<file path="src/rtl/mips_pkg.sv">
// Shared fetch-stage definitions: PC source codes, sequencer states, default vectors.
package mips_pkg;

  typedef enum logic [1:0] {
    SEL_SEQ = 2'b00,
    SEL_BR  = 2'b01,
    SEL_JMP = 2'b10,
    SEL_EXC = 2'b11
  } pc_sel_t;

  typedef enum logic [1:0] {
    S_BOOT  = 2'b00,
    S_FETCH = 2'b01,
    S_HOLD  = 2'b10
  } seq_state_t;

  // Redirect that arrived while PC could not move.
  typedef struct packed {
    logic        vld;
    pc_sel_t     sel;
    logic [31:0] tgt;
  } redir_t;

  localparam logic [31:0] RESET_VEC_DEF = 32'h0000_0000;
  localparam logic [31:0] EXC_VEC_DEF   = 32'h8000_0180;

endpackage

</file>
<file path="src/rtl/pc_mux.sv">
// Two-input PC mux; b wins when sel_b is high.
module pc_mux #(
  parameter int W = 32
) (
  input  logic [W-1:0] a,
  input  logic [W-1:0] b,
  input  logic         sel_b,
  output logic [W-1:0] y
);

  assign y = sel_b ? b : a;

endmodule

</file>
<file path="src/rtl/pc_sequencer.sv">
// MIPS fetch-stage PC owner: next-PC arbitration, imem req/ack handshake,
// stall hold and buffering of redirects that cannot be applied yet.
module pc_sequencer
  import mips_pkg::*;
#(
  parameter logic [31:0] RESET_VECTOR = RESET_VEC_DEF,
  parameter logic [31:0] EXC_VECTOR   = EXC_VEC_DEF
) (
  input  logic        Clk,
  input  logic        Reset,
  input  logic        Stall,
  input  logic        BranchTaken,
  input  logic [31:0] BranchTarget,
  input  logic        Jump,
  input  logic [31:0] JumpTarget,
  input  logic        Exception,
  input  logic        FetchAck,
  output logic        FetchReq,
  output logic [31:0] FetchAddr,
  output logic [31:0] PC,
  output logic [31:0] PCPlus4,
  output logic [1:0]  PCSel,
  output logic        Flush
);

  seq_state_t  state;
  redir_t      pend;
  logic [33:0] br_jmp, live;
  logic        redirect, advance, keep_pend;
  pc_sel_t     next_sel;
  logic [31:0] next_tgt;

  assign PCPlus4   = PC + 32'd4;
  assign FetchAddr = PC;

  // Live redirects carry their source code alongside the target.
  pc_mux #(.W(34)) u_mux_bj (
    .a    ({SEL_BR, BranchTarget}),
    .b    ({SEL_JMP, JumpTarget}),
    .sel_b(Jump),
    .y    (br_jmp)
  );

  pc_mux #(.W(34)) u_mux_exc (
    .a    (br_jmp),
    .b    ({SEL_EXC, EXC_VECTOR}),
    .sel_b(Exception),
    .y    (live)
  );

  assign redirect  = Exception | Jump | BranchTaken;
  assign advance   = ((state == S_FETCH) && FetchAck && !Stall) ||
                     ((state == S_HOLD) && !Stall);
  // A buffered exception survives any later non-exception pulse.
  assign keep_pend = pend.vld && (pend.sel == SEL_EXC) && !Exception;

  always_comb begin
    next_sel = SEL_SEQ;
    next_tgt = PCPlus4;
    if (redirect) begin
      next_sel = pc_sel_t'(live[33:32]);
      next_tgt = live[31:0];
    end else if (pend.vld) begin
      next_sel = pend.sel;
      next_tgt = pend.tgt;
    end
  end

  always_ff @(posedge Clk or posedge Reset) begin
    if (Reset) begin
      state    <= S_BOOT;
      PC       <= RESET_VECTOR;
      FetchReq <= 1'b0;
      PCSel    <= SEL_SEQ;
      Flush    <= 1'b0;
      pend     <= '0;
    end else begin
      Flush <= 1'b0;
      if (advance) begin
        PC       <= {next_tgt[31:2], 2'b00};
        PCSel    <= next_sel;
        Flush    <= (next_sel != SEL_SEQ);
        pend     <= '0;
      end else if (redirect && !keep_pend) begin
        pend.vld <= 1'b1;
        pend.sel <= pc_sel_t'(live[33:32]);
        pend.tgt <= live[31:0];
      end

      case (state)
        S_BOOT: begin
          state    <= S_FETCH;
          FetchReq <= 1'b1;
        end
        S_FETCH: begin
          if (FetchAck && Stall) begin
            state    <= S_HOLD;
            FetchReq <= 1'b0;
          end
        end
        S_HOLD: begin
          if (!Stall) begin
            state    <= S_FETCH;
            FetchReq <= 1'b1;
          end
        end
        default: begin
          state    <= S_BOOT;
          FetchReq <= 1'b0;
        end
      endcase
    end
  end

endmodule

</file>
<file path="config.mk">
export PLATFORM = ihp-sg13g2
export DESIGN_NAME = pc_sequencer
export DESIGN_NICKNAME = d
export VERILOG_FILES = /design/src/rtl/mips_pkg.sv /design/src/rtl/pc_mux.sv /design/src/rtl/pc_sequencer.sv
export SDC_FILE = /design/constraint.sdc
export NUM_CORES = 1
export LEC_CHECK = 0
export BUFFER_PORTS_ARGS = -buffer_cell sg13g2_buf_2
export CAP_MARGIN = 10
export CORE_UTILIZATION = 55
export DETAILED_ROUTE_END_ITERATION = 16
export PLACE_DENSITY = 0.94
export SLEW_MARGIN = 0
export SYNTH_ARGS = -nofsm -noshare
export SYNTH_HDL_FRONTEND = slang
export SYNTH_SLANG_ARGS = --single-unit
export TNS_END_PERCENT = 5
</file>
<file path="constraint.sdc">
create_clock -name Clk -period 3.3 [get_ports Clk]
set_input_delay 0.33 -clock Clk [delete_from_list [all_inputs] [get_ports Clk]]
set_output_delay 0.33 -clock Clk [all_outputs]
set_load 0.01 [all_outputs]
</file>
==> results of run 1 <==
## routing by layer
layer	track usage	up-vias
Metal3	0.167	267
Metal2	0.303	2399
Metal5	0	-
Metal1	-	2546
Metal4	0.00732	6
## worst max-delay path by stage
stage | to | slack (ns) | depth (start not counted)
2_1_floorplan | FetchAddr[10]$_DFFE_PP0P_ | 1.57 | 1
5_1_grt | PCPlus4[21] | 0.82 | 9
4_1_cts | PCPlus4[21] | 1.0 | 9
3_5_place_dp | PCPlus4[21] | 1.36 | 9
6_report | PCPlus4[21] | 0.98 | 9
3_3_place_gp | PCPlus4[21] | 1.41 | 9
## logic make-up (layout without fill, tap and decap cells)
logic type,count (synthesis),in the layout,synth area share
AOI/OAI and AO/OA,133,133,0.146
xor gates and xnor gates,29,29,0.0479
buffers and inverters,109,279,0.0972
DFF,68,68,0.379
muxes,23,23,0.0475
other,1,6,0.000826
and+or+nand+nor,274,274,0.281
## per-stage QoR
stage          instance area (sq um)  hold WS [ns]
3_5_place_dp                   10100         0.290
5_1_grt                        10500         0.150
4_1_cts                        10500         0.168
3_3_place_gp                   10100         0.275
2_1_floorplan                   8830         0.277
6_report                       10500         0.176
## power by group through the flow
stage	combinational, uW	sequential, uW	clock, uW
after floorplan	445	1440	0
after global placement	717	1450	0
after detailed placement	743	1460	0
after CTS	751	1450	620
after global routing	812	1470	657
final	743	1460	622
## placed cells by master (no fill, tap or decap)
master,n
sg13g2_nor4_2,3
sg13g2_and4_1,2
sg13g2_a21oi_1,69
sg13g2_nor3_1,20
sg13g2_buf_4,1
sg13g2_a22oi_1,3
sg13g2_xnor2_1,20
sg13g2_tielo,6
sg13g2_nor2_2,1
sg13g2_inv_1,23
sg13g2_or3_1,2
sg13g2_o21ai_1,45
sg13g2_nor2b_1,6
sg13g2_nand4_1,18
sg13g2_dfrbpq_1,68
sg13g2_buf_2,160
sg13g2_nand2b_1,19
sg13g2_buf_1,79
sg13g2_xor2_1,9
sg13g2_or4_1,8
sg13g2_mux2_1,23
sg13g2_nand3_1,41
sg13g2_a21o_1,8
sg13g2_and3_1,12
sg13g2_nor4_1,3
sg13g2_nand2_2,2
sg13g2_and2_1,10
sg13g2_nand3b_1,3
sg13g2_nand2_1,84
sg13g2_or2_1,8
sg13g2_a221oi_1,8
sg13g2_nor2_1,32
sg13g2_buf_8,16
## worst register-to-register path, stage delays in order (launching register included)
cell	delay [ns]
sg13g2_dfrbpq_1	0.27
sg13g2_nand4_1	0.12
sg13g2_buf_1	0.21
sg13g2_nor2_2	0.10
sg13g2_buf_1	0.17
sg13g2_buf_1	0.20
sg13g2_and2_1	0.17
sg13g2_nand3_1	0.19
sg13g2_a221oi_1	0.20
## layout make-up
class,instances,area [sq um],area share
tie,6,43.5,0.00414
clock inverter,12,65.3,0.00621
timing repair buffer,239,2020,0.193
clock buffer,17,392,0.0373
multi-input combinational,459,4600,0.437
sequential,68,3330,0.317
inverter,11,59.9,0.00570
## sequential cells by signal, indices dropped and copies added (netlist names)
register   flops
state          1
pend          33
PCSel          2
FetchReq       1
Flush          1
FetchAddr     30
==> results.txt, run 1 <==
The time the final worst path needs with I/O delays and setup is roughly 2.3 ns. The overall power after layout came out at around 2800 uW. The share of layout cells above drive strength 1 came out at 0.225. The beginning of the worst hold path is Stall. The tap cell count is 0. Summed over all layers, the global routing overflow is 0. The largest clock skew in the final design is 0.00523 ns. The number of buffers inserted during clock tree synthesis came out at 17. 0 antenna diodes ended up in the layout. The initial antenna violation count is 0. The DRC violation count after routing is 0. Clock tree synthesis selected as its root buffer the cell sg13g2_buf_4. The clock tree from TritonCTS is done. For this design, the sink count on the clock tree is between 60 and 70. Of the total power, the share spent switching nets is 0.276. For this run, the number of Yosys warnings is 1. The count of buffers added by post-CTS timing repair for setup is 0. The leakage dissipation is 0.398 uW. The global-route wire length before repair is 34.6 mm. The initial detailed-routing violation count came out at 442. The largest net degree at the start of global routing is 17. The number of hold buffers added after CTS came out at 0. The fraction of the yosys area taken by sequential cells is 0.379. The number of endpoints with negative hold slack in the final report is 0.

Clock-pin slew was measured on the worst setup and hold paths at 0.03 ns. The fmax came out at about 430 MHz. The top routing layer in use is Metal5. In this run the worst path has a maximum fanout of 8. Traced cell by cell, the critical path runs through nand4_1 > buf_1 > nor2_2 > buf_1 > buf_1 > and2_1 > nand3_1 > xnor2_1 > buf_2. Among all cell types in the netlist, the one instantiated most often is sg13g2_nand2_1. The max-fanout violation count came out at 1.

The final-stage net count is 873. The floorplan row count is 33. STA classifies the critical path startpoint as a flop.

The number of stages on the worst hold path came out at 2. Summed over all nets, the switching power comes to approximately 800 uW. The final weighted congestion in routability-driven placement came out at ~0.55. After synthesis, the cell types taking the most area are sg13g2_dfrbpq_1 (38%), sg13g2_a21oi_1 (7.1%), sg13g2_nand2_1 (6.9%). The slowest stage of the critical path is the sg13g2_dfrbpq_1 cell.

The die covers 26100 sq um. The core region area is between 15000 and 20000 sq um. The number of different library cells in the post-synthesis netlist is 33. The minimum setup slack after placement came out at 1.36 ns.

The relative max-transition margin came out at 0.842. Once routing completed, OpenROAD measured the worst setup slack at 0.975 ns. The final-report setup violation count is 0. Data on the critical path is required at its endpoint by approximately 3.0 ns. The critical path is of the reg -> out type. The flow ran to the end, but the final reports show violations. The part of the power in the clock network came out at 0.220. The average wire length per cell after detail routing came out at between 20 and 30 um. Of the post-synthesis cell area, the dominant cell type holds 0.379. Pin placement for this block handled 171 I/O pins. In this run the worst setup path begins at FetchAddr[2]$_DFFE_PP0P_. Together, buffers and inverters on the worst path number 4.

The via density per instance is 6.43. The clock latency on the worst-skew pair is 0.34 ns. The routed wire length on Metal3 is ~9.6 mm. Dividing total power by cell area gives a power density of about 270 nW/um^2. For this configuration, the core starts out at a cell density of 0.560. The terminating pin of the worst hold path is FetchReq$_DFFE_PP0P_. The worst register-to-register path begins at FetchAddr[2]$_DFFE_PP0P_. The area growth from synthesis to layout is 19.6%.

Post-CTS repair changed the size of 0 cells. The slew at the pin closest to its max-slew limit came out at about 0.40 ns. The average cell area after synthesis came out at 13.8 sq um. The delay of the slowest cell on the worst path came out at 0.27 ns. The relative contribution of combinational cells to total power is 0.263. The number of max-slew violations in the final report came out at 0. The first-pass iteration count of the detailed router is 4. The via count of the first global-routing pass came out at 5120. The final reports fail on fanout limit. The count of max-cap constraint violations is 0. In this run the worst hold path is classified as in -> reg.

In the final routing, the length of wire on Metal2 measures 11.4 mm. The number of nets still failing antenna checks after routing is 0. Among all flip-flop cells after synthesis, the most frequent one is sg13g2_dfrbpq_1. In the synthesized netlist, the cells that appear most often are sg13g2_nand2_1 (84), sg13g2_buf_1 (82), sg13g2_a21oi_1 (69), sg13g2_dfrbpq_1 (68), sg13g2_o21ai_1 (45). Synthesis inferred slightly below 70 register bits. The count of fill cells added during filler insertion came out at 750. The total track usage came out at 0.115. The overall via count from detail_route came out at about 5200. The half-perimeter wire length after detailed placement is 17.9 mm. The worst-case vdd ir drop is 3.62 mV. The largest area contributor in the netlist is sg13g2_dfrbpq_1. The sum of negative setup slack is 0 ns. During placement, the flow inserted port buffers numbering 160. The final layout contains routed wiring with a total length of between 20 and 25 mm. The combined area of all synthesized cells came out at 8790 sq um. Setup repair after global routing left no endpoint under its margin.

The cell with the most instances on the worst path is sg13g2_buf_1. The level count of the clock H-tree came out at 4. Of the total power, registers draw 0.516. The kind of cell with the highest combined delay along the critical path is buffers and inverters. The depth of the worst register-to-register path is 8.

Across all register-to-register paths, the minimum setup slack is 1.53 ns. The worst setup path is captured at an output port. The routed length on Metal4 is 1.46 mm. For the worst setup path, the data arrival time is 1.99 ns. The die boundary width is 161 um. The post-layout utilization of the core is 0.670.

The synthesized netlist cell count came out at 637. The maximum clock path buffer count came out at 2. The die extent in y came out at 161 um. In this run, placement finished with an instance count of slightly below 800. The worst register-to-register path ends at FetchAddr[21]$_DFFE_PP0P_. After the flow finishes, the layout carries non-filler instances totaling 812. The internal portion of total power came out at 2040 uW. The post-route clock period utilization is 0.705.
(Power assumes the default switching activity.)
==> run 2: changes to the inputs <==
--- a/config.mk
+++ b/config.mk
@@ -7,9 +7,9 @@
 export LEC_CHECK = 0
 export BUFFER_PORTS_ARGS = -buffer_cell sg13g2_buf_2
 export CAP_MARGIN = 10
-export CORE_UTILIZATION = 55
+export CORE_UTILIZATION = 53
 export DETAILED_ROUTE_END_ITERATION = 16
-export PLACE_DENSITY = 0.94
+export PLACE_DENSITY = 0.91
 export SLEW_MARGIN = 0
 export SYNTH_ARGS = -nofsm -noshare
 export SYNTH_HDL_FRONTEND = slang
==> constraint.sdc (replaced) <==
create_clock -name Clk -period 2.25 [get_ports Clk]
set_input_delay 0.225 -clock Clk [delete_from_list [all_inputs] [get_ports Clk]]
set_output_delay 0.225 -clock Clk [all_outputs]
set_load 0.01 [all_outputs]
==> results.txt, run 2 (synthesis gave the netlist of run 1 again) <==
The flow ran to the end, but the final reports show violations. The final reports fail on fanout limit. The max-fanout violation count is 1.

The count of fill cells added during filler insertion came out at 803. Counting every sink on the clock net gives 68. The flip-flop count of the largest register, all copies and words added came out at 33. The final-report setup violation count came out at 0.

The standard cell with the maximum stage delay on the critical path is sg13g2_dfrbpq_1. The fmax came out at 476 MHz. The remaining global-route overflow came out at 0.

The buffer cell driving the clock tree root is sg13g2_buf_4. The critical path buffer and inverter count came out at 3. The top cell types in the final layout, fill and taps aside, are sg13g2_buf_2 (162), sg13g2_nand2_1 (84), sg13g2_buf_1 (75). The number of nets still failing antenna checks after routing is 0. The largest fanout of any net on the critical path is 8. The clock tree from TritonCTS is done.

For the pin with the worst max-slew slack, the measured transition is 0.392 ns. Relative to the synthesized area, the layout overhead comes to 19.5%. The largest clock skew in the final design came out at 0.00561 ns. The die extent in y came out at 164 um.

The via density per instance came out at 6.49. The area of the die came out at around 27000 sq um. STA classifies the critical path startpoint as a flop.

The overall via count from detail_route came out at 5257. The H-tree was split into 4 levels. Routability-driven placement finished with a final weighted congestion of approximately 0.54. The total track usage came out at 0.111.

The die boundary width is 164 um. In the final timing run, aggregate negative setup slack is 0 ns. The starting utilization of the core area is 0.550. The tap cell count is 0.

The depth of the worst register-to-register path is 7. The share of layout cells above drive strength 1 is 0.228. The most numerous cell type found on the critical path is sg13g2_buf_1. The delay of the slowest cell on the worst path came out at roughly 0.28 ns. Across the run, the number of max-cap violations was 0.

Pin placement for this block handled between 150 and 200 I/O pins. The initial detailed-routing violation count is around 460. The kind of cell adding the most delay to the critical path is simple AND/OR/NAND/NOR gates. The number of max-slew violations in the final report came to 0. The reg2reg setup slack came out at 0.57 ns. The clock latency on the worst-skew pair came out at 0.33 ns. After clock tree synthesis, the clock-pin slew on the worst setup and hold paths is about 0.030 ns.

The count of inserted antenna diode cells came out at 0. The terminus of the critical flop-to-flop path is FetchAddr[25]$_DFFE_PP0P_. The data arrival at the endpoint of the critical path came out at between 1.5 and 2 ns. STA classifies the critical path endpoint as an output port. The floorplan row count is 33. The number of stages on the worst setup path came out at 8. After detailed routing, the total wire length is 22.4 mm.

The post-route clock period utilization came out at 0.935. In this run the worst setup path begins at FetchAddr[2]$_DFFE_PP0P_. The average wire length per cell after detail routing came out at between 20 and 30 um. The core region area is about 16000 sq um.

The critical path goes through nand4_1 > buf_1 > nor2_2 > buf_1 > and4_1 > nand2_1 > xnor2_1 > buf_2. Measured against its own limit, the worst slew margin works out to 0.844. The largest net degree at the start of global routing came out at 17. The overall power after layout came out at 4140 uW. The net count of the finished layout is 871. The power density over the cells came out at 394 nW/um^2. Setup repair after global routing left no endpoint under its margin. The path class of the tightest hold or removal check is in -> reg.

Leaving out fill and tap cells, the most frequent cell in the layout is sg13g2_buf_2. The setup path with the least slack is of type reg -> out. The leakage dissipation came out at 0.410 uW. In the post-route analysis, the smallest setup slack over all paths is 0.147 ns.

VDD sags by at most 8.57 mV. The maximum clock path buffer count is 2. TritonCTS created 17 clock buffers. The number of port buffers is 160.

The minimum setup slack after placement came out at 0.539 ns. The startpoint identified for the worst register-to-register timing path is FetchAddr[2]$_DFFE_PP0P_. STA puts the critical path data required time at 2.03 ns. The count of cells resized by post-cts repair came out at 0. pend holds more flip-flops than any other register. The count of buffers added by post-CTS timing repair for setup came out at 0. The first global-routing pass estimated around 34 mm of wire. The via count of the first global-routing pass is roughly 5100. Summed over all nets, the half-perimeter wirelength after detailed placement is 17.9 mm. The number of endpoints with negative hold slack in the final report is 0. The most critical setup path has its endpoint at PCPlus4[28]. The first detailed-routing pass took 5 iterations.

The time the final worst path needs with I/O delays and setup came out at 2.10 ns. In this run, post-CTS hold repair placed 0 buffers. The DRC violation count after routing came out at 0. The initial antenna violation count came out at 0. The post-layout utilization of the core came out at 0.657.
-- run 2: power by group --
part | internal [uW] | switching [uW]
Clock | 551 | 354
Combinational | 491 | 598
Sequential | 1950 | 189
Total | 3000 | 1140
-- run 2: routing by layer --
layer   vias to the layer above  global-route usage  wire, um
Metal1                     2540                   -         -
Metal2                     2402               0.291     11200
Metal3                      311               0.165      9590
Metal4                        4             0.00462      1500
Metal5                        -                   0        29
-- run 2: final cells by class --
type	count	area [sq um]	area share
multi-input combinational	459	4600	0.438
sequential	68	3330	0.317
timing repair buffer	237	2010	0.192
clock buffer	17	392	0.0373
clock inverter	12	65.3	0.00622
inverter	11	59.9	0.00570
tie	6	43.5	0.00415
-- run 2: worst reg2reg max path, stage delays in order, from the launching register on --
cell and delay [ns]:
sg13g2_dfrbpq_1 0.28, sg13g2_nand4_1 0.12, sg13g2_buf_1 0.22, sg13g2_nor2_2 0.22, sg13g2_buf_1 0.21, sg13g2_nand4_1 0.24, sg13g2_or4_1 0.22, sg13g2_nand4_1 0.05
-- run 2: how the worst min path moves through the flow --
stage	startpoint	end	slack, ns	cells past startpoint
2_1_floorplan	pend[10]$_DFFE_PP0P_	pend[10]$_DFFE_PP0P_	0.28	2
3_3_place_gp	FetchReq$_DFFE_PP0P_	FetchReq$_DFFE_PP0P_	0.28	1
3_5_place_dp	pend[23]$_DFFE_PP0P_	pend[23]$_DFFE_PP0P_	0.29	2
4_1_cts	Stall	FetchReq$_DFFE_PP0P_	0.05	2
5_1_grt	Stall	FetchReq$_DFFE_PP0P_	0.04	2
6_report	Stall	FetchReq$_DFFE_PP0P_	0.07	2
-- run 2: stage by stage --
stage	hold slack, ns	area [sq um]	instances
global route	0.0355	10500	810
global placement	0.275	10000	781
detailed placement	0.290	10000	781
floorplan	0.277	8830	642
CTS	0.0547	10500	810
finish	0.0685	10500	810
==> run 3: changes to the inputs <==
--- a/config.mk
+++ b/config.mk
@@ -10,6 +10,8 @@
 export CORE_UTILIZATION = 53
 export DETAILED_ROUTE_END_ITERATION = 16
 export PLACE_DENSITY = 0.91
+export REMOVE_ABC_BUFFERS = 1
+export SETUP_SLACK_MARGIN = 0.1
 export SLEW_MARGIN = 0
 export SYNTH_ARGS = -nofsm -noshare
 export SYNTH_HDL_FRONTEND = slang
==> results.txt, run 3 (synthesis gave the netlist of run 1 again) <==
The number of stages on the worst hold path came out at 3. Leaving out fill and tap cells, the most frequent cell in the layout is sg13g2_buf_2. The number of cells on the worst reg-to-reg path is 7. The number of endpoints with negative hold slack in the final report is 0.

For this block, wires on Metal2 add up to 12.2 mm. The data required time at the worst endpoint came out at 2.03 ns. The post-route clock period utilization came out at 0.898. CTS placed an instance of sg13g2_buf_4 at the clock tree root. The critical path is of the reg -> out type. The initial antenna violation count is 0. The maximum clock path buffer count is 2. The global-route wire length before repair came out at 35.9 mm. Across every metal layer, demand over resource in global routing totals 0.117.

Setup repair after global routing could not meet its margin everywhere. For this design the ratio of total power to cell area is 393 nW/um^2. The core region area is 16000 sq um.

The half-perimeter wire length after detailed placement is 18.6 mm. TritonCTS built the clock tree. On the critical path, the stage with the largest delay is an instance of sg13g2_nor4_2. The number of max-slew violations in the final report is 0. The worst setup path is launched from a flop. Compared with the post-synthesis result, the final layout area differs by 20.5%. The clock latency on the worst-skew pair came out at 0.34 ns. The max-fanout violation count is 1. The starting utilization of the core area came out at 0.550. STA classifies the critical path endpoint as an output port. The path with the worst hold slack has its endpoint at state[1]$_DFFE_PP0P_.

The flip-flop count of the largest register, all copies and words added came out at 33. The run finished, with violations left. The post-placement cell count is 786. The terminus of the critical flop-to-flop path is FetchAddr[16]$_DFFE_PP0P_.

Headroom to the max-slew limit came out at 0.865. The switching part of the total power came out at 0.279. Buffers placed on the I/O ports in this run total 160. The relative contribution of combinational cells to total power came out at 0.266. The min-delay analysis places its worst path in the category in -> reg. The tap cell count came out at 0. The time the final worst path needs with I/O delays and setup came out at ~2 ns. Walking the worst path, the cells encountered are nand4_1 > buf_1 > nor4_2 > buf_1 > and2_1 > xor2_1 > buf_2. In the layout the commonest cells are sg13g2_buf_2 (162), sg13g2_nand2_1 (84), sg13g2_buf_1 (83). The worst register-to-register path begins at FetchAddr[2]$_DFFE_PP0P_.

The average wire length per cell after detail routing is 28.8 um. In the routed layout, each cell is associated on average with a via count of around 6.5. The number of clock sinks seen by CTS is 68. The final weighted congestion in routability-driven placement is approximately 0.56. The level count of the clock H-tree came out at 4. Wire segments on Metal4 add up to 1.92 mm in the final route. The total routed wirelength is 23.6 mm. In this run the most critical hold path is launched from Stall. VDD sags by at most 15.3 mV.

The routed wire length on Metal3 came out at 9.48 mm. The final-stage net count came out at 881. The initialized floorplan defines 33 standard-cell rows.

The largest fanout of any net on the critical path is 8. Clock-pin slew was measured on the worst setup and hold paths at 0.03 ns. Grouping stages by cell kind, the critical path spends the most delay in simple AND/OR/NAND/NOR gates. The final-report setup violation count came out at 0.

The area of the die came out at 26800 sq um. Data arrives at the worst endpoint at 1.80 ns. For this block, the initial DRC count from the detailed router was 462.

The via count of the first global-routing pass came out at 5184. The detail route stage leaves a number of antenna-violating nets equal to 0. The sequential share of power came out at 0.514. The die is 164 um tall. Static timing analysis puts the maximum clock frequency at 495 MHz. For the pin with the worst max-slew slack, the measured transition is 0.339 ns. The clock arrives with 0.00674 ns of skew. Summed over all layers, the global routing overflow is 0. The critical path buffer and inverter count came out at 3. Across the run, the number of max-cap violations was 0.

The number of buffers inserted during clock tree synthesis came out at 17. Of the total power, the clock network draws 0.220. The overall via count from detail_route is about 5400.

Counting stages on the worst path, the most repeated cell is sg13g2_buf_1. 0 antenna diodes ended up in the layout. The sum of negative setup slack came out at 0 ns.

The worst register-to-register path has a setup slack of 0.68 ns. The die boundary width is 164 um. The internal portion of total power is 3000 uW.

The checks that failed: fanout limit. The largest net degree at the start of global routing came out at 17. The I/O pin count is 171. The first-pass iteration count of the detailed router came out at 5. The delay of the slowest cell on the worst path is 0.31 ns. The analysis attributes to net switching a power of 1160 uW. The finished layout holds 820 standard cells, fillers aside. The leakage dissipation came out at 0.403 uW.

The DRC violation count after routing came out at 0. Ranked by flip-flop count, first place goes to pend. The share of layout cells above drive strength 1 is 0.228.
-- run 3: layer usage --
metal,track usage,share of wire
Metal4,0.00753,0.081
Metal5,0,0.0020
Metal3,0.165,0.40
Metal2,0.315,0.52
-- run 3: worst max path at each step --
stage	cells past startpoint	end	startpoint	slack, ns
CTS	8	PCPlus4[21]	FetchAddr[2]$_DFFE_PP0P_	0.14
global route	7	PCPlus4[16]	FetchAddr[2]$_DFFE_PP0P_	0.1
finish	7	PCPlus4[16]	FetchAddr[2]$_DFFE_PP0P_	0.23
detailed placement	8	PCPlus4[21]	FetchAddr[2]$_DFFE_PP0P_	0.53
global placement	8	PCPlus4[21]	FetchAddr[2]$_DFFE_PP0P_	0.55
floorplan	4	pend[17]$_DFFE_PP0P_	Exception	-0.49
-- run 3: repair_timing --
action / CTS / global route
resized for setup: 0 / 2
hold buffers: 0 / 0
setup buffers: 0 / 5
setup endpoints to repair: 0 / 8
-- run 3: final cells by class --
class	instances	area, sq um
Fill cell	810	5400
Multi-Input combinational cell	459	4600
Sequential cell	68	3330
Timing Repair Buffer	247	2100
Clock buffer	17	392
Clock inverter	12	65.3
Inverter	11	59.9
Tie cell	6	43.5
-- run 3: through the flow --
| step | hold slack (ns) | instance area [sq um] | total power (uW) | utilization | setup WS [ns] |
|---|---|---|---|---|---|
| 6_report | 0.0647 | 10600 | 4160 | 0.662 | 0.229 |
| 5_1_grt | 0.0456 | 10600 | 4340 | 0.662 | 0.0983 |
| 4_1_cts | 0.0531 | 10500 | 4160 | 0.659 | 0.137 |
| 3_5_place_dp | 0.279 | 10100 | 3250 | 0.630 | 0.533 |
| 3_3_place_gp | 0.278 | 10100 | 3190 | 0.630 | 0.553 |
| 2_1_floorplan | 0.277 | 8030 | 2630 | - | -0.492 |
-- run 3: power groups by stage --
stage	registers [uW]	clock network (uW)	logic, uW
6_report	2140	916	1110
2_1_floorplan	2210	0	421
3_3_place_gp	2130	0	1060
4_1_cts	2140	919	1110
5_1_grt	2170	974	1200
3_5_place_dp	2150	0	1100
-- run 3: worst reg2reg max path, stage by stage (launching register included) --
cell	delay (ns)
sg13g2_dfrbpq_1	0.27
sg13g2_nand4_1	0.13
sg13g2_buf_1	0.21
sg13g2_nor4_2	0.31
sg13g2_buf_1	0.20
sg13g2_and2_1	0.13
sg13g2_a221oi_1	0.07
sg13g2_o21ai_1	0.10
